===== src/rtl/rx_ipv4_parser.sv =====
// rx_ipv4_parser: validates IPv4 headers coming out of rx_ethernet and forwards the
// padding-trimmed UDP/TCP payload as a strobed byte stream with header metadata.
module rx_ipv4_parser #(
  parameter int         OCT          = 8,
  parameter logic [7:0] PROTO_UDP    = 8'd17,
  parameter logic [7:0] PROTO_TCP    = 8'd6,
  parameter bit         ACCEPT_BCAST = 1'b1
) (
  input  logic           RX_CLK,
  input  logic           rst,
  input  logic [31:0]    ip_addr,
  input  logic           rx_payload_ip,
  input  logic [OCT-1:0] rx_payload,
  output logic [OCT-1:0] rx_data,
  output logic           rx_data_udp,
  output logic           rx_data_tcp,
  output logic           rx_hdr_valid,
  output logic [31:0]    rx_src_ip,
  output logic [7:0]     rx_proto,
  output logic [15:0]    rx_len,
  output logic           rx_end,
  output logic           rx_ip_err
);

  typedef enum logic [1:0] {IDLE, HDR, PAYLOAD, DROP} state_t;

  state_t      state, state_next;
  logic [5:0]  k;
  logic [5:0]  hdr_len;
  logic [15:0] csum;
  logic [7:0]  csum_hi;
  logic [15:0] tot_len;
  logic        mf;
  logic [12:0] frag_off;
  logic [7:0]  proto;
  logic [31:0] src_ip;
  logic [31:0] dst_ip;
  logic [15:0] pay_cnt;

  logic [7:0]  b;
  logic [16:0] sum_raw;
  logic [15:0] csum_add;
  logic [15:0] pay_len;
  logic [31:0] dst_now;
  logic        early_err, hdr_last, hdr_bad, hdr_keep;
  logic        accept, err_pulse, end_pulse, strobe;

  assign b         = rx_payload[7:0];
  assign early_err = (b[7:4] != 4'd4) || (b[3:0] < 4'd5);
  assign hdr_last  = (k == hdr_len - 6'd1);

  // Ones'-complement add of the current 16-bit word with end-around carry.
  assign sum_raw  = {1'b0, csum} + {1'b0, csum_hi, b};
  assign csum_add = sum_raw[15:0] + {15'd0, sum_raw[16]};

  // With IHL=5 the last destination byte is the decision byte itself.
  assign dst_now  = (k == 6'd19) ? {dst_ip[23:0], b} : dst_ip;
  assign pay_len  = tot_len - {10'd0, hdr_len};

  assign hdr_bad  = (csum_add != 16'hFFFF) || (tot_len < {10'd0, hdr_len}) ||
                    mf || (frag_off != 13'd0);
  assign hdr_keep = ((dst_now == ip_addr) || (ACCEPT_BCAST && (dst_now == 32'hFFFF_FFFF))) &&
                    ((proto == PROTO_UDP) || (proto == PROTO_TCP));

  // NOTE: state is sequential, so it uses non-blocking (<=) to avoid races
  // between flops sampled on the same edge.
  always_ff @(posedge RX_CLK or negedge rst) begin
    if (!rst) state <= DROP;
    else      state <= state_next;
  end

  // NOTE: every signal gets a default before the case so no path leaves it
  // unassigned, which would otherwise infer a latch.
  always_comb begin
    state_next = state;
    accept     = 1'b0;
    err_pulse  = 1'b0;
    end_pulse  = 1'b0;
    strobe     = 1'b0;
    case (state)
      IDLE: begin
        if (rx_payload_ip) begin
          if (early_err) begin
            err_pulse  = 1'b1;
            state_next = DROP;
          end else begin
            state_next = HDR;
          end
        end
      end
      HDR: begin
        if (!rx_payload_ip) begin
          err_pulse  = 1'b1;
          state_next = IDLE;
        end else if (hdr_last) begin
          state_next = DROP;
          if (hdr_bad) begin
            err_pulse = 1'b1;
          end else if (hdr_keep) begin
            accept = 1'b1;
            if (pay_len == 16'd0) end_pulse  = 1'b1;
            else                  state_next = PAYLOAD;
          end
        end
      end
      PAYLOAD: begin
        if (!rx_payload_ip) begin
          err_pulse  = 1'b1;
          state_next = IDLE;
        end else begin
          strobe = 1'b1;
          if (pay_cnt == rx_len - 16'd1) begin
            end_pulse  = 1'b1;
            state_next = DROP;
          end
        end
      end
      DROP: begin
        if (!rx_payload_ip) state_next = IDLE;
      end
      default: state_next = DROP;
    endcase
  end

  always_ff @(posedge RX_CLK or negedge rst) begin
    if (!rst) begin
      rx_data      <= '0;
      rx_data_udp  <= 1'b0;
      rx_data_tcp  <= 1'b0;
      rx_hdr_valid <= 1'b0;
      rx_src_ip    <= '0;
      rx_proto     <= '0;
      rx_len       <= '0;
      rx_end       <= 1'b0;
      rx_ip_err    <= 1'b0;
      k            <= '0;
      hdr_len      <= '0;
      csum         <= '0;
      csum_hi      <= '0;
      tot_len      <= '0;
      mf           <= 1'b0;
      frag_off     <= '0;
      proto        <= '0;
      src_ip       <= '0;
      dst_ip       <= '0;
      pay_cnt      <= '0;
    end else begin
      rx_hdr_valid <= accept;
      rx_ip_err    <= err_pulse;
      rx_end       <= end_pulse;
      rx_data_udp  <= strobe && (rx_proto == PROTO_UDP);
      rx_data_tcp  <= strobe && (rx_proto == PROTO_TCP);

      if (strobe) begin
        rx_data <= rx_payload;
        pay_cnt <= pay_cnt + 16'd1;
      end

      if (accept) begin
        rx_src_ip <= src_ip;
        rx_proto  <= proto;
        rx_len    <= pay_len;
        pay_cnt   <= '0;
      end

      if (state == IDLE && rx_payload_ip) begin
        k       <= 6'd1;
        hdr_len <= {b[3:0], 2'b00};
        csum    <= '0;
        csum_hi <= b;
      end

      if (state == HDR) begin
        k <= k + 6'd1;
        if (!k[0]) csum_hi <= b;
        else       csum    <= csum_add;
        case (k)
          6'd2:  tot_len[15:8] <= b;
          6'd3:  tot_len[7:0]  <= b;
          6'd6: begin
            mf             <= b[5];
            frag_off[12:8] <= b[4:0];
          end
          6'd7:  frag_off[7:0] <= b;
          6'd9:  proto         <= b;
          6'd12, 6'd13, 6'd14, 6'd15: src_ip <= {src_ip[23:0], b};
          6'd16, 6'd17, 6'd18, 6'd19: dst_ip <= {dst_ip[23:0], b};
          default: ;
        endcase
      end
    end
  end

endmodule


===== config.mk =====
export PLATFORM = asap7
export DESIGN_NAME = rx_ipv4_parser
export DESIGN_NICKNAME = d
export VERILOG_FILES = /design/src/rtl/rx_ipv4_parser.sv
export SDC_FILE = /design/constraint.sdc
export NUM_CORES = 1
export LEC_CHECK = 0
export ABC_CLOCK_PERIOD_IN_PS = 565
export BUFFER_PORTS_ARGS = -buffer_cell BUFx2_ASAP7_75t_R
export CORE_UTILIZATION = 55
export CORNER = BC
export CTS_BUF_LIST = BUFx16f_ASAP7_75t_R
export DETAILED_ROUTE_END_ITERATION = 7
export GPL_TIMING_DRIVEN = 1
export PLACE_DENSITY = 0.8
export RECOVER_POWER = 100
export SYNTH_ARGS = -nofsm -noshare
export SYNTH_HDL_FRONTEND = slang
export SYNTH_SLANG_ARGS = --single-unit

===== constraint.sdc =====
# times in ps, capacitances in fF
create_clock -name RX_CLK -period 565 [get_ports RX_CLK]
set_input_delay 113 -clock RX_CLK [delete_from_list [all_inputs] [get_ports RX_CLK]]
set_output_delay 113 -clock RX_CLK [all_outputs]
set_load 1 [all_outputs]

== Word-level counts from Yosys, hierarchy flattened ==
Cells that the tools add are included.
Storage, ports and cells
  flip-flop bits (word level): 223
  input port bits: 43
  word-level logic and storage cells: 131
  output and inout port bits: 69
Operators by class
  equality and inequality tests: 30
  reductions and logical operators: 25
  multiplexer cells: 44
  order comparisons: 2
  add/subtract/negate cells: 7
Operators with widths (number)
  two-way mux 16 bit: 5
  == test 32 bit: 1
  == test 32 bit, second input constant: 1
  two-way mux 32 bit: 1
  == test 6 x 4 -> 1 bit, second input constant: 5
  == test 6 x 5 -> 1 bit, second input constant: 4
  two-way mux 8 bit: 3
  two-way mux 1 bit: 23
  adder 16 x 16 -> 17 bit: 1
  adder 16 x 1 -> 16 bit: 1
  adder 16 x 1 -> 16 bit, second input constant: 1
  == test 16 bit: 1
  == test 8 x 3 -> 1 bit, second input constant: 2
  == test 8 x 5 -> 1 bit, second input constant: 2
  logical NOT 16 bit: 1
  < comparator 16 x 6 -> 1 bit: 1
  inequality test 16 bit, second input constant: 1
  subtractor 16 x 1 -> 16 bit, second input constant: 1
  subtractor 16 x 6 -> 16 bit: 1
  two-way mux 2 bit: 7
  AND reduction 2 bit: 7
  nonzero test 13 bit: 1
  == test 6 x 2 -> 1 bit, second input constant: 2
  == test 6 x 3 -> 1 bit, second input constant: 2
  other kinds (19): 33

== Depth between registers and ports, before layout ==
  depth after elaboration: 11
  gate-level depth with buffers: 17
  mapped depth without buffers: 15

== Worst setup path after synthesis ==
Ideal clock, no wire load.
  kind: in2reg
  start point: input port rx_payload[0]
  end point: register rx_len[13]
  buffers on the path: 2
  required time: 550.4 ps
  data arrival time: 458.0 ps
  library setup time: 14.6 ps
  stages on the path: 15
  path slack: 92.4 ps
  path through: BUFx2 AND2x2 FAx1 AND2x2 AO221x1 OA211x2 AOI211x1 XNOR2x2 AND3x2 AND5x2 XOR2x2 AND5x2 BUFx2 AO21x1 OA21x2
Between the ends
  word-level cells in the longest chain between the ends: 10
  elaborated cells between the ends (all ways): 16
  classes of those cells: add/sub: 2; eq/ne: 3; mux: 6; reduce/logical: 5
RTL lines
  start, declared: line 13  | input logic [OCT-1:0] rx_payload,
  adder 16 x 16 -> 17 bit: line 53  | assign sum_raw = {1'b0, csum} + {1'b0, csum_hi, b};
  adder 16 x 1 -> 16 bit: line 54  | assign csum_add = sum_raw[15:0] + {15'd0, sum_raw[16]};
  inequality test 16 bit: line 60  | assign hdr_bad = (csum_add != 16'hFFFF) || (tot_len < {10'd0, hdr_len}) ||
  logical OR 1 bit (2 in series): line 60
  logical OR 1 bit: line 61  | mf || (frag_off != 13'd0);
  two-way mux 1 bit (*): line 97  | if (hdr_bad) begin
  two-way mux 1 bit (*): line 95  | end else if (hdr_last) begin
  two-way mux 1 bit (*): line 92  | if (!rx_payload_ip) begin
  two-way mux 1 bit (*): line 80  | case (state)
  end signal, assigned: line 162  | rx_len <= pay_len;
  end, declared: line 20  | output logic [15:0] rx_len,
Mark *: on every way between the ends. The rest lies on a longest branch, timed or not.
A chain may end at the register's enable or synchronous reset.

== Final worst setup path ==
  start point: input port rx_payload[1]
  end point: register rx_src_ip[15]
Between the ends
  word-level cells in the longest chain between the ends: 10
  elaborated cells between the ends (all ways): 16
  classes of those cells: add/sub: 2; eq/ne: 3; mux: 6; reduce/logical: 5
RTL lines
  adder 16 x 16 -> 17 bit: line 53
  adder 16 x 1 -> 16 bit: line 54
  inequality test 16 bit: line 60
  logical OR 1 bit (2 in series): line 60
  logical OR 1 bit: line 61
  two-way mux 1 bit (*): line 97
  two-way mux 1 bit (*): line 95
  two-way mux 1 bit (*): line 92
  two-way mux 1 bit (*): line 80
  end signal, assigned: line 160  | rx_src_ip <= src_ip;
  end, declared: line 18  | output logic [31:0] rx_src_ip,
Marked as above.

==> report_table.html <==
<table>
<tr><th>Metric</th><th>Value</th></tr>
<tr><th colspan="2">Run status</th></tr>
<tr><td>Run status</td><td>finished, violations left</td></tr>
<tr><td>Failing checks</td><td>capacitance limit, slew limit</td></tr>
<tr><th colspan="2">Die</th></tr>
<tr><td>Floorplan die width</td><td>20.9 µm</td></tr>
<tr><td>Initial Utilization</td><td>56.1%</td></tr>
<tr><td>Std-Cell Core Area</td><td>between 300 and 400 µm²</td></tr>
<tr><td>Total I/O pin count</td><td>112</td></tr>
<tr><td>Die footprint</td><td>between 400 and 500 µm²</td></tr>
<tr><td># rows</td><td>69</td></tr>
<tr><td>Chip height</td><td>around 21 µm</td></tr>
<tr><th colspan="2">Routing</th></tr>
<tr><td>Routed M4 length</td><td>~460 µm</td></tr>
<tr><td>M3 wire length</td><td>2000 µm</td></tr>
<tr><td>Routed vias</td><td>between 10000 and 15000</td></tr>
<tr><td>Detailed Route Iter0 Violations</td><td>375</td></tr>
<tr><td>M2 wire length</td><td>1370 µm</td></tr>
<tr><td>Detailed Routing Iterations Pass 1</td><td>4</td></tr>
<tr><td>Mean routed wirelength per cell</td><td>roughly 2.2 µm</td></tr>
<tr><td>Residual antenna-violating net count after detailed routing</td><td>0</td></tr>
<tr><td>Post-Route WL</td><td>about 3900 µm</td></tr>
<tr><td>Post-DR vias/cell</td><td>about 7.6</td></tr>
<tr><td>Post-route DRC</td><td>0</td></tr>
<tr><th colspan="2">Pwr</th></tr>
<tr><td>Gate power share</td><td>42.5%</td></tr>
<tr><td>Total power density per cell area</td><td>around 10000 nW/µm²</td></tr>
<tr><td>Portion of total power attributed to sequential cells</td><td>a little over a third</td></tr>
<tr><td>Net switching power figure</td><td>just over 0.8 mW</td></tr>
<tr><td>LEAKAGE</td><td>around 120 nW</td></tr>
<tr><td>Internal power</td><td>around 1.4 mW</td></tr>
<tr><td>Worst ir drop on vdd</td><td>around 0.0038 V</td></tr>
<tr><td>Share of total power consumed by net switching</td><td>between 30% and 40%</td></tr>
<tr><td>Clock network fraction of total power</td><td>21.1%</td></tr>
<tr><th colspan="2">Synthesis</th></tr>
<tr><td>Synthesized area per cell</td><td>roughly 0.14 µm²</td></tr>
<tr><td>Post-synthesis register bit count</td><td>223</td></tr>
<tr><td>Most common cell in the synthesized netlist</td><td>DFFASRHQNx1_ASAP7_75t_R</td></tr>
<tr><td>Synth Instances</td><td>~1400</td></tr>
<tr><td>Ys async rst share</td><td>100%</td></tr>
<tr><td>Combinational family with the most area after synthesis</td><td>simple AND/OR/NAND/NOR gates</td></tr>
<tr><td>Number of warning messages in the yosys log</td><td>1</td></tr>
<tr><td>Yosys cell types</td><td>46</td></tr>
<tr><td>Area fraction in and, or, nand and nor cells after synthesis</td><td>between 20% and 30%</td></tr>
<tr><td>Post-synthesis xor/xnor area fraction</td><td>just under 9%</td></tr>
<tr><td>Share of the synthesized area in the top cell type</td><td>~43%</td></tr>
<tr><td>Largest area contributor in the synthesized netlist</td><td>DFFASRHQNx1_ASAP7_75t_R</td></tr>
<tr><td>Dominant synthesized flop cell</td><td>DFFASRHQNx1_ASAP7_75t_R</td></tr>
<tr><td>Cell area after technology mapping</td><td>197 µm²</td></tr>
<tr><td>Largest cells by area after synthesis</td><td>DFFASRHQNx1_ASAP7_75t_R 43%, AO21x1_ASAP7_75t_R 5.8%, AOI21x1_ASAP7_75t_R 5.7%</td></tr>
<tr><td>Complex-gate fraction of the synthesized area</td><td>18.4%</td></tr>
<tr><td>Proportion of synthesized chip area in sequential cells</td><td>42.9%</td></tr>
<tr><td>Post-synthesis share of cell area spent on full adders, half adders and majority gates</td><td>less than 1%</td></tr>
<tr><td>Most frequent cells after synthesis</td><td>223 x DFFASRHQNx1_ASAP7_75t_R, 131 x AO21x1_ASAP7_75t_R, 129 x INVx1_ASAP7_75t_R, 114 x AND3x1_ASAP7_75t_R, 97 x AOI21x1_ASAP7_75t_R</td></tr>
<tr><th colspan="2">STA</th></tr>
<tr><td>Tightest Pin Transition</td><td>between 300 and 400 ps</td></tr>
<tr><td>RSZ-0062 raised after global routing</td><td>false</td></tr>
<tr><td>Hold Vio Cnt, Final</td><td>0</td></tr>
<tr><td>Accumulated negative setup slack</td><td>0 ps</td></tr>
<tr><td>Setup-failing EPs final</td><td>0</td></tr>
<tr><td>Max Slew Vio Count</td><td>114</td></tr>
<tr><td>Hold Worst Slack</td><td>~39 ps</td></tr>
<tr><td>Final setup skew</td><td>~6.1 ps</td></tr>
<tr><td>Period minus WS final</td><td>508 ps</td></tr>
<tr><td>Tcrit/Tclk final</td><td>89.9%</td></tr>
<tr><td>Normalized max-slew margin</td><td>-22.0%</td></tr>
<tr><td>Timing-limited maximum frequency</td><td>1970 MHz</td></tr>
<tr><th colspan="2">Clock tree</th></tr>
<tr><td>Clock tree sinks</td><td>223</td></tr>
<tr><td>Clock transition at path regs</td><td>between 10 and 15 ps</td></tr>
<tr><td>Number of H-tree levels</td><td>1</td></tr>
<tr><td>TritonCTS clock tree</td><td>built</td></tr>
<tr><td>CTS-repair resized insts</td><td>0</td></tr>
<tr><td>Source-to-sink clock delay at the later pin of the worst-skew pair</td><td>around 54 ps</td></tr>
<tr><td>Total clock buffers created by CTS</td><td>14</td></tr>
<tr><td>Number of setup buffers added after CTS</td><td>0</td></tr>
<tr><td>Cell chosen for the clock root</td><td>BUFx16f_ASAP7_75t_R</td></tr>
<tr><td>Post-CTS Hold Fix Bufs</td><td>0</td></tr>
<tr><td>Max clock buf depth</td><td>3</td></tr>
<tr><th colspan="2">Finish</th></tr>
<tr><td>Fraction of final layout cells with drive strength greater than 1</td><td>around a quarter</td></tr>
<tr><td>Area grow syn2layout</td><td>10.4%</td></tr>
<tr><td>Nets@finish</td><td>between 1500 and 2000</td></tr>
<tr><td>Ant. Diodes</td><td>0</td></tr>
<tr><th colspan="2">Critical path</th></tr>
<tr><td>List of cells traversed by the critical path</td><td>BUFx2 &gt; FAx1 &gt; OR2x2 &gt; AO221x1 &gt; AND2x2 &gt; XNOR2x2 &gt; AND5x1 &gt; AND2x2 &gt; AND5x1 &gt; XOR2x2 &gt; AND5x1 &gt; NAND2x2 &gt; BUFx2 &gt; AOI21x1</td></tr>
<tr><td>Stage delay of the slowest cell on the critical path</td><td>around 66 ps</td></tr>
<tr><td>Cell with the most instances on the worst path</td><td>AND5x1_ASAP7_75t_R</td></tr>
<tr><td>Arrival @ worst endpoint</td><td>between 500 and 600 ps</td></tr>
<tr><td>Kind of end point of the critical path</td><td>register</td></tr>
<tr><td>Critical path fanouts, max</td><td>23</td></tr>
<tr><td>Required arrival time at the worst endpoint</td><td>600 ps</td></tr>
<tr><td>Critical path class</td><td>input port to register</td></tr>
<tr><td>Slowest CP cell</td><td>AND5x1_ASAP7_75t_R</td></tr>
<tr><td>Type of origin of the critical path</td><td>input port</td></tr>
<tr><td>Worst r2r path cells</td><td>15</td></tr>
<tr><th colspan="2">Placement</th></tr>
<tr><td>Detailed Place HPWL</td><td>roughly 2800 µm</td></tr>
<tr><td>PortBufs</td><td>~110</td></tr>
<tr><td>Final estimated routing congestion in global placement</td><td>~0.57</td></tr>
<tr><th colspan="2">Global route</th></tr>
<tr><td>Largest net degree at the start of global routing</td><td>114</td></tr>
<tr><td>Remaining global-route overflow</td><td>0</td></tr>
<tr><td>Vias in the first global route</td><td>~12000</td></tr>
<tr><td>GR Util All Layers</td><td>10.6%</td></tr>
<tr><td>Global-route wire length before repair</td><td>approximately 6200 µm</td></tr>
<tr><th colspan="2">Worst hold path</th></tr>
<tr><td>Path type of the worst min-delay path</td><td>register to register</td></tr>
<tr><td>Hold Path Depth</td><td>1</td></tr>
<tr><th colspan="2">Flow run</th></tr>
<tr><td>Max_cap viols</td><td>1</td></tr>
</table>
[sequential cells by signal, indices dropped and copies added (netlist names)]
signal,cells
csum_hi,8
state,2
frag_off,13
rx_data,8
rx_proto,8
hdr_len,4
rx_data_udp,1
rx_end,1
rx_data_tcp,1
src_ip,32
dst_ip,32
pay_cnt,16
rx_ip_err,1
csum,16
mf,1
tot_len,16
rx_src_ip,32
rx_len,16
rx_hdr_valid,1
k,6
proto,8
[metrics by stage]
stage	utilization, %	area, µm²	instances	setup slack [ps]	power [mW]
after floorplan	-	207	1582	92.4	1.69
after global placement	60.6	213	1754	58.5	1.77
after detailed placement	60.6	213	1754	53.2	1.78
after CTS	62.3	219	1777	101	2.25
after global routing	62.0	218	1777	47.7	2.30
final	62.0	218	1777	57.1	2.24
[worst paths after layout]
kind                                    start            end  slack [ps]
worst max-delay path            rx_payload[1]  rx_src_ip[15]          57
worst min-delay path               src_ip[27]     src_ip[27]          39
worst max register to register        csum[0]  rx_src_ip[15]          70
worst min register to register     src_ip[27]     src_ip[27]          39
max in group asynchronous                 rst     src_ip[12]         273
min in group asynchronous                 rst    pay_cnt[10]          80
[critical path: cells and delay by family]
kind	cells	cell delay (ps)
XOR/XNOR	2	50
adder cells (fa/ha/maj)	1	32
AO/OA/AOI/OAI	2	41
buffers and inverters	2	67
AND/OR/NAND/NOR	7	214
[routing by layer]
| metal | GRT usage, % | share of wire (%) |
|---|---|---|
| M2 | 26.1 | 35 |
| M3 | 22.3 | 51 |
| M4 | 2.10 | 12 |
| M5 | 1.40 | 2.0 |
| M6 | 0 | 0 |
| M7 | 0 | 0 |
[kinds of logic (layout without fill, tap and decap cells)]
logic type,count (synthesis),count (layout)
buffers and inverters,226,283
adders and majority gates,12,12
xor gates and xnor gates,108,108
other,1,223
and+or+nand+nor,453,453
AOI/OAI and AO/OA,337,337
DFF,223,223
[power by group through the flow]
stage | clock network [mW] | registers [mW] | logic [mW]
5_1_grt | 0.491 | 0.826 | 0.988
3_5_place_dp | 0 | 0.824 | 0.955
3_3_place_gp | 0 | 0.822 | 0.944
4_1_cts | 0.476 | 0.814 | 0.958
2_1_floorplan | 0 | 0.763 | 0.924
6_report | 0.473 | 0.816 | 0.951
[cells in the final DEF, fill, tap and decap left out, types with 7 or more instances in the layout]
master / n
AND4x1_ASAP7_75t_R: 34
OAI21x1_ASAP7_75t_R: 18
NAND2x1_ASAP7_75t_R: 54
OAI22x1_ASAP7_75t_R: 13
AND5x1_ASAP7_75t_R: 39
AO21x1_ASAP7_75t_R: 131
OR3x1_ASAP7_75t_R: 26
XNOR2x2_ASAP7_75t_R: 64
OR4x1_ASAP7_75t_R: 13
BUFx3_ASAP7_75t_R: 8
OR2x2_ASAP7_75t_R: 12
OA211x2_ASAP7_75t_R: 12
BUFx16f_ASAP7_75t_R: 15
OA21x2_ASAP7_75t_R: 44
TIEHIx1_ASAP7_75t_R: 223
BUFx2_ASAP7_75t_R: 117
MAJx2_ASAP7_75t_R: 9
OR5x1_ASAP7_75t_R: 7
NOR2x1_ASAP7_75t_R: 65
DFFASRHQNx1_ASAP7_75t_R: 223
AND3x1_ASAP7_75t_R: 114
INVx1_ASAP7_75t_R: 130
AND2x2_ASAP7_75t_R: 75
AOI21x1_ASAP7_75t_R: 97
XOR2x2_ASAP7_75t_R: 44
[cell type report]
type,instances,area (µm²)
timing repair buffer,128,9.67
clock buffer,15,4.81
multi-input combinational,910,97.9
inverter,132,5.80
clock inverter,8,1.09
sequential,223,84.5
fill,1823,134
tie,223,9.75
tap,138,4.02
Note: power is estimated with default switching activity, not from simulation.
